--- config.mk ---
export PLATFORM = ihp-sg13g2
export DESIGN_NAME = requant_scaler
export DESIGN_NICKNAME = d
export VERILOG_FILES = /design/src/rtl/requant_scaler.sv
export SDC_FILE = /design/constraint.sdc
export NUM_CORES = 1
export LEC_CHECK = 0
export BUFFER_PORTS_ARGS = -buffer_cell sg13g2_buf_4
export CAP_MARGIN = 0
export CORE_MARGIN = 35
export CORE_UTILIZATION = 45
export CTS_CLUSTER_DIAMETER = 30
export DETAILED_ROUTE_END_ITERATION = 6
export GPL_TIMING_DRIVEN = 0
export PLACE_DENSITY = 0.72
export SETUP_SLACK_MARGIN = 0.4
export SYNTH_ARGS = -nofsm -noshare
export SYNTH_HDL_FRONTEND = slang
export SYNTH_SLANG_ARGS = --single-unit
--- constraint.sdc ---
create_clock -name clk -period 4.7 [get_ports clk]
set_input_delay 0.47 -clock clk [delete_from_list [all_inputs] [get_ports clk]]
set_output_delay 0.47 -clock clk [all_outputs]
set_load 0.005 [all_outputs]
--- src/rtl/requant_scaler.sv ---
// rtl/requant_scaler.sv - two-stage requantising scaler with saturation and cell index tagging
//
// Ports:
//   clk, rst        clock, synchronous active-high reset
//   cfg_load        latch cfg_scale / cfg_shift / cfg_offset at this edge
//   cfg_scale       unsigned multiplier
//   cfg_shift       arithmetic right-shift applied after multiply (and rounding)
//   cfg_offset      signed offset added after the shift
//   input_result    {valid, result}; accepted when valid & input_ready
//   input_ready     upstream may present a new result
//   output_ready    downstream accepts the current output
//   output_value    clamped result, 0 .. 2^DATA_WIDTH-1
//   output_index    wrapping cell index 0 .. CELL_AMOUNT-1
//   output_last     output_index == CELL_AMOUNT-1
//   output_enable   output valid
module requant_scaler #(
  parameter int DATA_WIDTH   = 8,
  parameter int RESULT_WIDTH = 16,
  parameter int INDEX_WIDTH  = 10,
  parameter int SCALE_WIDTH  = 16,
  parameter int SHIFT_WIDTH  = 5,
  parameter int CELL_AMOUNT  = 4,
  parameter int SIGNED_INPUT = 0,
  parameter int ROUND        = 1
) (
  input  logic                    clk,
  input  logic                    rst,
  input  logic                    cfg_load,
  input  logic [SCALE_WIDTH-1:0]  cfg_scale,
  input  logic [SHIFT_WIDTH-1:0]  cfg_shift,
  input  logic [DATA_WIDTH:0]     cfg_offset,
  input  logic [RESULT_WIDTH:0]   input_result,
  output logic                    input_ready,
  input  logic                    output_ready,
  output logic [DATA_WIDTH-1:0]   output_value,
  output logic [INDEX_WIDTH-1:0]  output_index,
  output logic                    output_last,
  output logic                    output_enable
);

  // Product holds result*scale without overflow for either input signedness.
  localparam int PROD_W = RESULT_WIDTH + SCALE_WIDTH + 1;
  // One extra bit so the rounding increment cannot wrap the product.
  localparam int RND_W  = PROD_W + 1;
  // One more bit so adding the offset cannot wrap either.
  localparam int SUM_W  = RND_W + 1;

  localparam logic [INDEX_WIDTH-1:0] LAST_INDEX = INDEX_WIDTH'(CELL_AMOUNT - 1);

  // ---------------------------------------------------------------------------
  // Configuration registers
  // ---------------------------------------------------------------------------
  logic [SCALE_WIDTH-1:0] scale_q;
  logic [SHIFT_WIDTH-1:0] shift_q;
  logic [DATA_WIDTH:0]    offset_q;

  always_ff @(posedge clk) begin
    if (rst) begin
      scale_q  <= SCALE_WIDTH'(1);
      shift_q  <= '0;
      offset_q <= '0;
    end else if (cfg_load) begin
      scale_q  <= cfg_scale;
      shift_q  <= cfg_shift;
      offset_q <= cfg_offset;
    end
  end

  // ---------------------------------------------------------------------------
  // Handshake
  // ---------------------------------------------------------------------------
  logic in_valid;
  logic [RESULT_WIDTH-1:0] in_data;
  logic s1_valid;
  logic s2_valid;
  logic s2_load;

  assign in_valid = input_result[RESULT_WIDTH];
  assign in_data  = input_result[RESULT_WIDTH-1:0];

  // Stage 2 takes a new entry when it is empty or its current entry leaves.
  assign s2_load     = !s2_valid || output_ready;
  // Stage 1 can accept when it is empty or moving forward this cycle.
  assign input_ready = !s1_valid || s2_load;

  // ---------------------------------------------------------------------------
  // Stage 1: multiply, snapshot shift/offset alongside the product
  // ---------------------------------------------------------------------------
  logic signed [PROD_W-1:0] res_ext;
  logic signed [PROD_W-1:0] scale_ext;
  logic signed [PROD_W-1:0] prod;

  generate
    if (SIGNED_INPUT != 0) begin : g_sext
      assign res_ext = {{(PROD_W-RESULT_WIDTH){in_data[RESULT_WIDTH-1]}}, in_data};
    end else begin : g_zext
      assign res_ext = {{(PROD_W-RESULT_WIDTH){1'b0}}, in_data};
    end
  endgenerate

  assign scale_ext = {{(PROD_W-SCALE_WIDTH){1'b0}}, scale_q};
  assign prod      = res_ext * scale_ext;

  logic signed [PROD_W-1:0] s1_prod;
  logic [SHIFT_WIDTH-1:0]   s1_shift;
  logic [DATA_WIDTH:0]      s1_offset;

  // The config registers are read here before their own update lands, so a
  // result accepted on a cfg_load cycle still uses the old configuration.
  always_ff @(posedge clk) begin
    if (rst) begin
      s1_valid  <= 1'b0;
      s1_prod   <= '0;
      s1_shift  <= '0;
      s1_offset <= '0;
    end else if (input_ready) begin
      s1_valid <= in_valid;
      if (in_valid) begin
        s1_prod   <= prod;
        s1_shift  <= shift_q;
        s1_offset <= offset_q;
      end
    end
  end

  // ---------------------------------------------------------------------------
  // Stage 2 datapath: round, shift, offset, clamp
  // ---------------------------------------------------------------------------
  logic signed [RND_W-1:0] rnd_add;
  logic signed [RND_W-1:0] rounded;
  logic signed [RND_W-1:0] shifted;
  logic signed [SUM_W-1:0] summed;
  logic [DATA_WIDTH-1:0]   clamped;

  always_comb begin
    rnd_add = '0;
    if (ROUND != 0 && s1_shift != '0) begin
      rnd_add = RND_W'(1) << (s1_shift - SHIFT_WIDTH'(1));
    end
  end

  assign rounded = {s1_prod[PROD_W-1], s1_prod} + rnd_add;
  // Arithmetic shift: any shift past the width leaves only sign bits (0 or -1).
  assign shifted = rounded >>> s1_shift;
  assign summed  = {{(SUM_W-RND_W){shifted[RND_W-1]}}, shifted}
                 + {{(SUM_W-DATA_WIDTH-1){s1_offset[DATA_WIDTH]}}, s1_offset};

  always_comb begin
    clamped = summed[DATA_WIDTH-1:0];
    if (summed[SUM_W-1]) begin
      clamped = '0;
    end else if (|summed[SUM_W-2:DATA_WIDTH]) begin
      clamped = '1;
    end
  end

  // ---------------------------------------------------------------------------
  // Stage 2 registers and wrapping cell index
  // ---------------------------------------------------------------------------
  logic [INDEX_WIDTH-1:0] idx_q;
  logic [DATA_WIDTH-1:0]  s2_value;
  logic [INDEX_WIDTH-1:0] s2_index;
  logic                   s2_last;

  always_ff @(posedge clk) begin
    if (rst) begin
      s2_valid <= 1'b0;
      s2_value <= '0;
      s2_index <= '0;
      s2_last  <= 1'b0;
      idx_q    <= '0;
    end else if (s2_load) begin
      s2_valid <= s1_valid;
      if (s1_valid) begin
        s2_value <= clamped;
        s2_index <= idx_q;
        s2_last  <= (idx_q == LAST_INDEX);
        idx_q    <= (idx_q == LAST_INDEX) ? '0 : idx_q + INDEX_WIDTH'(1);
      end
    end
  end

  // Outputs read as zero whenever nothing valid is presented.
  assign output_enable = s2_valid;
  assign output_value  = s2_valid ? s2_value : '0;
  assign output_index  = s2_valid ? s2_index : '0;
  assign output_last   = s2_valid & s2_last;

endmodule

# After elaboration in Yosys (flattened, before gate mapping)
# Cells that the tools add are included.
[classes]
add_sub_neg = 4
mul = 1
eq_ne = 1
shifts = 2
n_mux = 6
bitwise_logic = 1
n_reduce_logical = 8
[ops]
columns = ["op", "n"]
rows = [
  ["34-bit by 9-bit adder with 35-bit output", 1],
  ["34-bit adder", 1],
  ["34-bit 2-to-1 mux", 1],
  ["1-bit by 5-bit left shift with 34-bit output (first input constant)", 1],
  ["34-bit by 5-bit >>> shifter with 34-bit output", 1],
  ["16-bit by 16-bit multiplier with 32-bit output", 1],
  ["26-bit OR reduction", 1],
  ["8-bit 2-to-1 mux", 3],
  ["10-bit 2-to-1 mux", 2],
  ["10-bit by 1-bit adder with 10-bit output (second input constant)", 1],
  ["10-bit by 2-bit equality test with 1-bit output (second input constant)", 1],
  ["5-bit nonzero test", 1],
  ["5-bit by 1-bit subtractor with 5-bit output (second input constant)", 1],
  ["2-bit AND reduction", 2],
  ["1-bit logical NOT", 2],
  ["1-bit logical OR", 2],
  ["1-bit bitwise AND", 1],
]
[word_totals]
reg_bits = 108
inputBits = 51

# Depth between registers and ports, before layout
# Gate-level depths: netlist of run 1.
[logic_depth]
ltp_word = 9
ltp_mapped = 43
mapped_depth_nobuf = 28

# Least setup slack after synthesis of run 1
# OpenSTA, ideal clock, no wires.
[synth_path]
path_kind = "register -> register"
start = "register s1_shift[1]"
end = "register s2_value[2]"
setup_ns = 0.125
arrival_ns = 4.332
t_required_ns = 4.575
path_slack_ns = 0.244
stages_incl_launch_ff = 40
period_less_slack_ns = 4.456
path_cell_list = "dfrbpq_1 buf_8 nor2b_1 buf_4 nand3_1 buf_2 o21ai_1 a21oi_2 or3_1 buf_4 a221oi_1 buf_2 a21o_2 buf_8 a22oi_1 buf_2 mux2_1 and2_1 [... 4 more ...] buf_8 a22oi_1 o21ai_1 a221oi_1 a21o_1 a22oi_1 buf_8 a21o_1 buf_4 a21oi_2 xnor2_1 nand3_1 o21ai_1 nand3_1 or4_1 nor4_2 buf_8 a21oi_2"
[synth_between]
elab_chain_cells = 9
[synth_lines]
columns = ["element", "line_no", "text"]
rows = [
  ["start, declared", "105", "logic [SHIFT_WIDTH-1:0] s1_shift;"],
  ["start signal, assigned", "120", "s1_shift <= shift_q;"],
  ["5-bit by 1-bit subtractor with 5-bit output", "138", "rnd_add = RND_W'(1) << (s1_shift - SHIFT_WIDTH'(1));"],
  ["1-bit by 5-bit left shift with 34-bit output", "138", ""],
  ["34-bit 2-to-1 mux", "137", "if (ROUND != 0 && s1_shift != '0) begin"],
  ["34-bit adder", "142", "assign rounded = {s1_prod[PROD_W-1], s1_prod} + rnd_add;"],
  ["34-bit by 5-bit >>> shifter with 34-bit output *", "144", "assign shifted = rounded >>> s1_shift;"],
  ["34-bit by 9-bit adder with 35-bit output *", "146", "+ {{(SUM_W-DATA_WIDTH-1){s1_offset[DATA_WIDTH]}}, s1_offset};"],
  ["26-bit OR reduction", "152", "end else if (|summed[SUM_W-2:DATA_WIDTH]) begin"],
  ["8-bit 2-to-1 mux", "152", ""],
  ["8-bit 2-to-1 mux *", "150", "if (summed[SUM_W-1]) begin"],
  ["end signal, assigned", "175", "s2_value <= clamped;"],
  ["end, declared", "161", "logic [DATA_WIDTH-1:0] s2_value;"],
]
# Mark *: on every way between the ends. The rest lies on a longest branch, timed or not.
# A chain may end at the register's enable or synchronous reset.

# Final worst setup path of run 1
[layout_path]
start = "input port input_result[0]"
end = "register s1_prod[6]"
[layout_between]
elab_chain_cells = 1
[layout_lines]
columns = ["element", "line_no", "text"]
rows = [
  ["start, declared", "32", "input logic [RESULT_WIDTH:0] input_result,"],
  ["16-bit by 16-bit multiplier with 32-bit output", "102", "assign prod = res_ext * scale_ext;"],
  ["end signal, assigned", "119", "s1_prod <= prod;"],
  ["end, declared", "104", "logic signed [PROD_W-1:0] s1_prod;"],
]
# Every way passes these cells.

==> impl_results.md, run 1 <==
* Pwr/cell area at 112 nW/µm²
* Die X at roughly 380 µm
* Pre-CTS WS at -1.34 ns
* Chip Height at 376 µm
* Largest family of logic cells by synthesized area: simple AND/OR/NAND/NOR gates
* Final core area utilization at 56.2%
* CP Class: in -> reg
* CTS Buffer Depth at 2
* Mapped Cells at 3,776
* Initial antenna violation count at 0
* Largest net degree at the start of global routing at 17
* Fmax at ~0.17 GHz
* Average vias per placed instance at 6.46
* CTS tree: built
* Inserted Clock Buffers at 17
* Compound-gate portion of the synthesized area at 19.3%
* Non-Filler Instances at 4,627
* Simple-gate share of the synthesized area at 34.7%
* RSZ-0062 raised after global routing: yes
* Area of the core at 92,300 µm²
* Drt drc at 0
* IO Port Bufs at 55
* Static leakage at 2840 nW
* Most frequent CP cell: buf_1
* First drt pass iteration count at 5
* N_taps at 0
* CP Capture Type: flop
* Status: complete, but fails checks
* Final min period at 5.79 ns
* Die ar. at 141,000 µm²
* Metal2 usage at 26.9%
* Clock root buffer: buf_16
* Grt total ovfl at 0
* Sequential-to-total area share from yosys stat at 12.5%
* Vias in the first global route at 26,900
* Wirelength per Cell at 27.7 µm
* Post-synthesis mux area share at 4.33%
* Synth warnings at 1
* Most Crowded Layer GR: Metal2
* Row cnt at 80
* Placed cell count at 4,100
* Metal3 usage at 16.2%
* Fin crit share at 123%
* Mapped cell area at 42,000 µm²
* Fin. max-slew vios at 0
* Htree depth at 4
* Final Skew at 0.0112 ns
* Metal4 GRT Util at 2.18%
* Worst relative slew slack at 85.5%
* Post-synthesis register bit count at 107
* Detailed placement HPWL at 93,700 µm
* Primary FF master, synth: dfrbpq_1
* Setup TNS at -13.00 ns
* I/O pin count at 72
* Cts hold-fix bufs at 0
* Post-Route WL at roughly 130,000 µm
* DRT iter0 DRCs at 2,566
* Worst-Margin Slew at 0.363 ns
* Slowest CP cell: xnor2_1
* GRT Util Overall at 11.0%
* Fraction of layout cells with a size suffix above 1 at 13.0%
* Max incr delay on CP at 0.19 ns
* Global-route wire length before repair at between 150,000 and 200,000 µm
* Initial Util at 45.5%
* WP data required at 4.80 ns
* CP Launch Type: primary input
* Max_cap viols at 0
* Clock sinks at around 110
* Failing checks: max-fanout violations, negative setup slack
* Maximum vdd ir drop at 6.51 mV
* Routability cong. at 0.528
* Final setup margin at -1.09 ns
* Xor and xnor area share after synthesis at 18.5%
* Critical path arrival at 5.89 ns
* # nets final at roughly 4,700
* Syn Area/Cell at 11.1 µm²
* Class of the worst hold path: reg -> reg
* DRT antenna net count at 0
* Fin. Hold Viols at 0
* Endpoints failing setup at 22
* Largest fanout on the critical path at 8
* Ant. Diodes at 0
* Netlist cell types at 41
* Total number of vias at ~30,000
* Synth-to-layout area growth at 23.4%
* Clock-pin slew on the worst setup and hold paths at 0.03 ns
* Worst-Skew Late Latency at 0.23 ns
* Max-fanout violation count at 1
## layout by cell type, fill, tap and decap left out, types with 94 or more instances in the layout
master and instances:
or2_1 112, and2_1 152, tiehi 107, nand2b_1 104
inv_1 94, xor2_1 142, xnor2_1 394, a21oi_1 266
buf_4 107, nand2_1 606, nor2_1 286, buf_2 199
o21ai_1 314, buf_1 730, dfrbpq_1 106
## path summary, 6_finish.rpt
| kind | from | endpoint | slack (ns) | cells after the start |
|---|---|---|---|---|
| worst max-delay path | input_result[0] | s1_prod[6] | -1.09 | 64 |
| worst min-delay path | offset_q[3] | s1_offset[3] | 0.29 | 2 |
| worst max register to register | scale_q[3] | s1_prod[6] | -1.02 | 64 |
| worst min register to register | offset_q[3] | s1_offset[3] | 0.29 | 2 |
## area by class of cell
class / instances / area, µm²
multi-input combinational: 3156 / 32800
tie: 107 / 777
sequential: 107 / 5240
fill: 5331 / 40400
timing repair buffer: 723 / 7150
clock inverter: 5 / 27.2
buffer: 419 / 4550
clock buffer: 17 / 771
inverter: 93 / 513
## cells by family (layout without fill, tap and decap cells)
group	after synthesis	after routing
flip-flops	107	107
AND/OR/NAND/NOR	1731	1731
AO/OA/AOI/OAI	811	811
buffers and inverters	512	1257
other	1	107
multiplexers	78	78
XOR/XNOR	536	536
## routing by layer
layer	vias to the layer above	routed length [µm]
Metal1	14100	-
Metal2	13600	58600
Metal3	2033	51400
Metal4	72	17900
Metal5	-	299
## timing repair
action,4_1_cts,5_1_grt
setup buffers,449,56
cloned,0,0
setup endpoints to repair,21,27
pin swaps,189,72
gates resized for setup,280,163
## synth_stat cells (all sizes together) (58+ instances only)
master / number / area share (%)
nand2: 652 / 11
buf: 419 / 9.5
xnor2: 394 / 14
nor2: 317 / 5.5
o21ai: 314 / 6.8
a21oi: 306 / 6.8
and2: 153 / 3.3
xor2: 142 / 4.9
or2: 112 / 2.4
dfrbpq: 107 / 12
nand2b: 106 / 2.3
nor3: 103 / 2.5
inv: 93 / 1.2
nand3: 88 / 1.9
a21o: 82 / 2.5
a22oi: 64 / 1.7
mux2: 58 / 2.5
## registers in the layout (all words and copies together), names as in the netlist
signal,cells
s1_valid,1
s2_last,1
idx_q,10
scale_q,16
s1_shift,5
s1_offset,9
output_enable,1
s1_prod,32
s2_value,8
offset_q,9
s2_index,10
shift_q,5
## power by group
part	switching, mW	internal, mW
registers	0.0185	1.34
clock network	0.298	0.526
logic	1.98	1.65
total	2.29	3.52
## through the flow
stage	instance area, µm²	total power [mW]	hold WS [ns]
after floorplan	42900	3.56	0.273
after global placement	43700	4.04	0.281
after detailed placement	44900	4.13	0.283
after CTS	50600	5.36	0.242
after global routing	51900	6.12	0.300
final	51900	5.82	0.292
## critical path, delay by kind of cell
family,cells,cell delay (ns)
and+or+nand+nor,4,0.36
AOI/OAI and AO/OA,4,0.40
xor gates and xnor gates,5,0.69
buffers and inverters,51,3.94
No activity file was read; power rests on OpenSTA's default activity.
==> run 2, diff against run 1 <==
--- a/config.mk
+++ b/config.mk
@@ -9,9 +9,9 @@
 export CAP_MARGIN = 0
 export CORE_MARGIN = 35
-export CORE_UTILIZATION = 45
+export CORE_UTILIZATION = 35
 export CTS_CLUSTER_DIAMETER = 30
 export DETAILED_ROUTE_END_ITERATION = 6
 export GPL_TIMING_DRIVEN = 0
-export PLACE_DENSITY = 0.72
+export PLACE_DENSITY = 0.61
 export SETUP_SLACK_MARGIN = 0.4
 export SYNTH_ARGS = -nofsm -noshare
==> constraint.sdc (replaced) <==
create_clock -name clk -period 5 [get_ports clk]
set_input_delay 0.75 -clock clk [delete_from_list [all_inputs] [get_ports clk]]
set_output_delay 0.75 -clock clk [all_outputs]
set_load 0.005 [all_outputs]
==> impl_results.md, run 2 (synthesis results as in run 1) <==
* Status: complete, but fails checks
* Failing checks: max-fanout violations, negative setup slack
* Max_cap viols at 0 (unchanged)
* GRT Util Overall at 8.92% (-2.1 points)
* Largest net degree at the start of global routing at 17 (unchanged)
* Max reg flops at 32 (unchanged)
* Final min period at 5.64 ns
* Flop pwr share at 23.5% (about the same)
* Biggest register: s1_prod
* Routed wl Metal4 at 11,200 µm (-37%)
* Net Sw Power at 2.13 mW (-6.9%)
* Clock-pin slew on the worst setup and hold paths at 0.03 ns (about the same)
* Initial Util at 35.7% (-9.8 points)
* Max incr delay on CP at 0.17 ns (-0.02 ns)
* Final Skew at 0.0178 ns (+0.00658 ns)
* Fin. max-slew vios at 0 (unchanged)
* Fin crit share at 113%
* CTS tree: built
* Metal2 WL at 62,100 µm (+5.9%)
* Post-Route WL at 125,000 µm (-2.6%)
* Pre-CTS WS at -1.10 ns (+0.241 ns)
* CP Class: in -> reg
* Global-route wire length before repair at 184,000 µm (-1.3%)
* Routability cong. at 0.496 (-6.0%)
* Internal power at 3.29 mW (-6.5%)
* Initial antenna violation count at 0 (unchanged)
* Switch share at 39.3% (-0.12 points)
* Final setup margin at -0.638 ns (+0.456 ns)
* WP data required at 5.09 ns (+0.29 ns)
* Wirelength per Cell at 26.9 µm (-2.9%)
* Clock sinks at 107 (unchanged)
* First drt pass iteration count at 5 (unchanged)
* Slowest CP cell: nor4_2
* Die X at 417 µm (+11%)
* # nets final at 4,689 (+0.30%)
* Htree depth at 4 (unchanged)
* Vias in the first global route at 26,900 (-0.19%)
* Most frequent CP cell: buf_1
* N_taps at 0 (unchanged)
* Ant. Diodes at 0 (unchanged)
* Largest fanout on the critical path at 7 (-1)
* Commonest non-fill, non-tap cell in the layout: buf_1
* Worst relative slew slack at 85.2% (-0.35 points)
* Maximum vdd ir drop at 4.19 mV (-36%)
* CTS Buffer Depth at 2 (unchanged)
* Critical path arrival at 5.73 ns (-0.16 ns)
* Clock root buffer: buf_16
* CP Launch Type: primary input
* Pwr/cell area at 105 nW/µm² (-6.0%)
* Metal3 WL post-DR at 51,400 µm (+0.13%)
* Area post-placement at 44,800 µm² (-0.18%)
* Grt total ovfl at 0 (unchanged)
* Worst-Skew Late Latency at 0.23 ns (about the same)
* Detailed placement HPWL at 97,000 µm (+3.5%)
* Area of the core at 118,000 µm² (+28%)
* Largest regs: s1_prod (32), scale_q (16)
* RSZ-0062 raised after global routing: yes
* DRT antenna net count at 0 (unchanged)
* Row cnt at 90 (+13%)
* Chip Height at 417 µm (+11%)
* IO Port Bufs at 55 (unchanged)
* Fin. Hold Viols at 0 (unchanged)
* Die ar. at 173,000 µm² (+23%)
* Worst-Margin Slew at 0.372 ns (+0.00890 ns)
* DRT iter0 DRCs at 2,237 (-13%)
* Class of the worst hold path: reg -> reg
* Synth-to-layout area growth at 22.6%
* Inserted Clock Buffers at 17 (unchanged)
* Drt drc at 0 (unchanged)
* CP Capture Type: flop
* Clock power share at 14.1% (about the same)
* Endpoints failing setup at 22 (unchanged)
* Total number of vias at 29,000 (-3.0%)
* Most frequent cells in the layout: buf_1, nand2_1, xnor2_1
* Max-fanout violation count at 1 (unchanged)
* Total power at 5.43 mW (-6.6%)
* Fraction of layout cells with a size suffix above 1 at 13.0% (-0.039 points)
* I/O pin count at 72 (unchanged)
* Layout fillers at 7,674 (+44%)
* Average vias per placed instance at 6.24 (-3.3%)
* Fmax at 0.177 GHz
* Cts hold-fix bufs at 0 (unchanged)
* Static leakage at 4360 nW (+53%)
* Final Cell Area at 51,500 µm² (-0.66%)
* Logic gate share of total power at 62.4% (about the same)
==> run 2: worst max-delay path: cells and delay by family <==
family,cells,cell delay (ns)
AND/OR/NAND/NOR,4,0.34
buffers and inverters,55,3.88
multiplexers,1,0.16
AO/OA/AOI/OAI,3,0.29
XOR/XNOR,2,0.26
==> run 2: final timing paths <==
kind	to	slack (ns)	cells past startpoint	from
max	s1_prod[5]	-0.64	65	input_result[2]
min	s2_index[9]	0.29	2	s2_index[9]
max reg2reg	s1_prod[5]	-0.56	67	scale_q[2]
min reg2reg	s2_index[9]	0.29	2	s2_index[9]
==> run 2: through the flow <==
stage,TNS [ns],hold WS [ns],instances,utilization (%)
after detailed placement,-15.31,0.290,4100,38.1
after global routing,-14.08,0.288,4641,43.8
after global placement,-6.23,0.288,3937,37.1
after floorplan,0,0.273,3882,-
final,-6.45,0.294,4641,43.8
after CTS,-0.820,0.259,4545,42.6
==> run 2: metal layers <==
layer | up-vias | track usage [%] | part of all wire, %
Metal5 | - | 0 | 0.17
Metal4 | 18 | 0.862 | 9.0
Metal3 | 1384 | 13.6 | 41
Metal2 | 13400 | 22.2 | 50
Metal1 | 14200 | - | -
==> run 2: area by class of cell <==
cell class                 instances  area, µm²  area share, %
buffer                           419       4360           8.46
clock buffer                      17        771           1.50
clock inverter                     5       27.2         0.0528
inverter                          93        512          0.993
multi-input combinational       3156      32800           63.7
sequential                       107       5240           10.2
tie                              107        777           1.51
timing repair buffer             737       7000           13.6
==> run 2: power by group through the flow <==
stage | Clock [mW] | Combinational (mW) | Sequential (mW)
3_5_place_dp | 0 | 2.61 | 1.29
5_1_grt | 0.814 | 3.67 | 1.28
6_report | 0.766 | 3.39 | 1.28
4_1_cts | 0.779 | 3.04 | 1.28
3_3_place_gp | 0 | 2.53 | 1.29
2_1_floorplan | 0 | 2.05 | 1.28
==> run 2: timing repair <==
item                                   4_1_cts  5_1_grt
gates resized for setup                    244      153
setup endpoints to repair                   21       25
setup buffers                              423       96
gates cloned                                 0        0
pin swaps                                  194      135
endpoints found under the hold margin        0        0
==> run 3, diff against run 2 <==
- CORE_UTILIZATION: 35 -> 55
- PLACE_DENSITY: 0.61 -> 0.84
==> impl_results.md, run 3 (synthesis results as in run 1) <==
* IO Port Bufs at 55 (unchanged)
* Post-Route WL at 152,000 µm (+22%)
* Most frequent cells in the layout: buf_1, nand2_1, xnor2_1
* Biggest register: s1_prod
* Ant. Diodes at 0 (unchanged)
* First drt pass iteration count at 7 (+2)
* Synth-to-layout area growth at 24.0%
* Clock sinks at 107 (unchanged)
* Routability cong. at 0.539 (+8.6%)
* Endpoints failing setup at 24 (+9.1%)
* DRT iter0 DRCs at 4,543 (+100%)
* Slowest CP cell: nor4_2
* Max reg flops at 32 (unchanged)
* Wirelength per Cell at 32.3 µm (+20%)
* Total power at 5.76 mW (+5.9%)
* Placed cell count at 4,100 (unchanged)
* Row cnt at 72 (-20%)
* Non-Filler Instances at 4,708 (+1.4%)
* Pwr/cell area at 110 nW/µm² (+4.8%)
* Metal3 usage at 18.9% (+5.3 points)
* Worst-Skew Late Latency at 0.38 ns (+0.15 ns)
* RSZ-0062 raised after global routing: yes
* Failing checks: design-rule violations, max-fanout violations, negative setup slack
* Inserted Clock Buffers at 17 (unchanged)
* Status: complete, but fails checks
* Max incr delay on CP at 0.30 ns (+0.13 ns)
* Largest regs: s1_prod (32), scale_q (16)
* Metal2 usage at 33.1% (+11 points)
* Detailed placement HPWL at 91,500 µm (-5.7%)
* Htree depth at 4 (unchanged)
* Die X at 346 µm (-17%)
* Commonest non-fill, non-tap cell in the layout: buf_1
* Die ar. at 120,000 µm² (-31%)
* Initial antenna violation count at 0 (unchanged)
* Most frequent CP cell: buf_1
* Total number of vias at 34,400 (+19%)
* Drt drc at 40 (+40)
* Clock-pin slew on the worst setup and hold paths at 0.04 ns (about the same)
* Layout fillers at 3,341 (-56%)
* Grt total ovfl at 0 (unchanged)
* Metal4 GRT Util at 4.02% (+3.2 points)
* Fin. Hold Viols at 0 (unchanged)
* Final min period at 6.25 ns (+0.614 ns)
* Initial Util at 56.0% (+20 points)
* N_taps at 0 (unchanged)
* Vias in the first global route at 28,200 (+5.0%)
* DRT antenna net count at 0 (unchanged)
* CP Capture Type: flop
* Cts hold-fix bufs at 0 (unchanged)
* CP Launch Type: flop
* Worst relative slew slack at 84.6% (-0.60 points)
* Clock root buffer: buf_8
* Fmax at 0.160 GHz (-9.8%)
* Final setup margin at -1.25 ns (-0.614 ns)
* Average vias per placed instance at 7.30 (+17%)
* # nets final at 4,756 (+1.4%)
* GRT Util Overall at 13.6% (+4.7 points)
* Fin crit share at 125% (+12 points)
* Maximum vdd ir drop at 5.68 mV (+36%)
* R2R setup slack at -1.25 ns (-0.69 ns)
* CTS tree: built
* Largest net degree at the start of global routing at 17 (unchanged)
* Fin. max-slew vios at 0 (unchanged)
* WP data required at 5.26 ns (+0.17 ns)
* Class of the worst hold path: reg -> reg
* Worst-Margin Slew at 0.387 ns (+0.0151 ns)
* Max_cap viols at 0 (unchanged)
* I/O pin count at 72 (unchanged)
* Global-route wire length before repair at 197,000 µm (+7.4%)
* CTS Buffer Depth at 2 (unchanged)
* Fraction of layout cells with a size suffix above 1 at 12.5% (-0.50 points)
* Chip Height at 346 µm (-17%)
* Final Skew at 0.100 ns (+0.0826 ns)
* Critical path arrival at 6.52 ns (+0.79 ns)
* Most Crowded Layer GR: Metal2
* Area of the core at 75,100 µm² (-36%)
* CP Class: reg -> reg
* Largest fanout on the critical path at 8 (+1)
* Static leakage at 1880 nW (-57%)
* Max-fanout violation count at 1 (unchanged)
## run 3: cell types whose count changed in the layout (fill, tap and decap cells not counted), moves of 4 or more
cell     before  now
nand2_2      41   34
nand2_1     611  618
buf_1       735  818
nor3_2       29   33
nor3_1       74   70
buf_2       229  210
## run 3: layout make-up
type | count | area [µm²] | area share, %
Multi-Input combinational cell | 3156 | 32800 | 63.0
Clock inverter | 5 | 27.2 | 0.0522
Tie cell | 107 | 777 | 1.49
Buffer | 419 | 4470 | 8.57
Inverter | 93 | 513 | 0.985
Sequential cell | 107 | 5250 | 10.1
Timing Repair Buffer | 804 | 7500 | 14.4
Clock buffer | 17 | 749 | 1.44
## run 3: critical path, delay by kind of cell, from the launching register on
| family | cells | cell delay (ns) |
|---|---|---|
| AO/OA/AOI/OAI | 11 | 1.75 |
| flip-flops | 1 | 0.20 |
| buffers and inverters | 28 | 2.61 |
| XOR/XNOR | 1 | 0.14 |
| AND/OR/NAND/NOR | 8 | 1.24 |
| multiplexers | 1 | 0.12 |
## run 3: power breakdown
part	total [mW]	switching, mW	internal (mW)
combinational	3.69	2.10	1.59
sequential	1.28	0.0219	1.26
clock	0.781	0.290	0.489
## run 3: per-stage QoR
stage	area, µm²	util, %	setup slack [ns]	hold WS (ns)	TNS, ns
final	52100	69.4	-1.25	0.293	-17.47
after global routing	52100	69.4	-1.24	0.307	-19.57
after CTS	50400	67.1	-0.0215	0.294	-0.0887
after detailed placement	44800	59.6	-0.976	0.281	-13.68
after global placement	43600	58.1	-0.315	0.281	-3.56
after floorplan	42800	-	0.365	0.273	0
## run 3: worst paths after layout
check,startpoint,to,cells after the start
hold reg to reg,offset_q[3],s1_offset[3],2
hold / removal,offset_q[3],s1_offset[3],2
setup / recovery,s1_shift[4],s2_value[5],49
setup reg to reg,s1_shift[4],s2_value[5],49
## run 3: layer usage
| layer | wire, µm | share of wire [%] |
|---|---|---|
| Metal2 | 58600 | 39 |
| Metal3 | 54000 | 35 |
| Metal4 | 36000 | 24 |
| Metal5 | 3570 | 2.3 |
## run 3: timing repair
action / in CTS / in global routing
setup endpoints to repair: 19 / 27
setup buffers: 437 / 149
hold endpoints to repair: 0 / 0
resized for setup: 256 / 138
pin swaps: 176 / 129
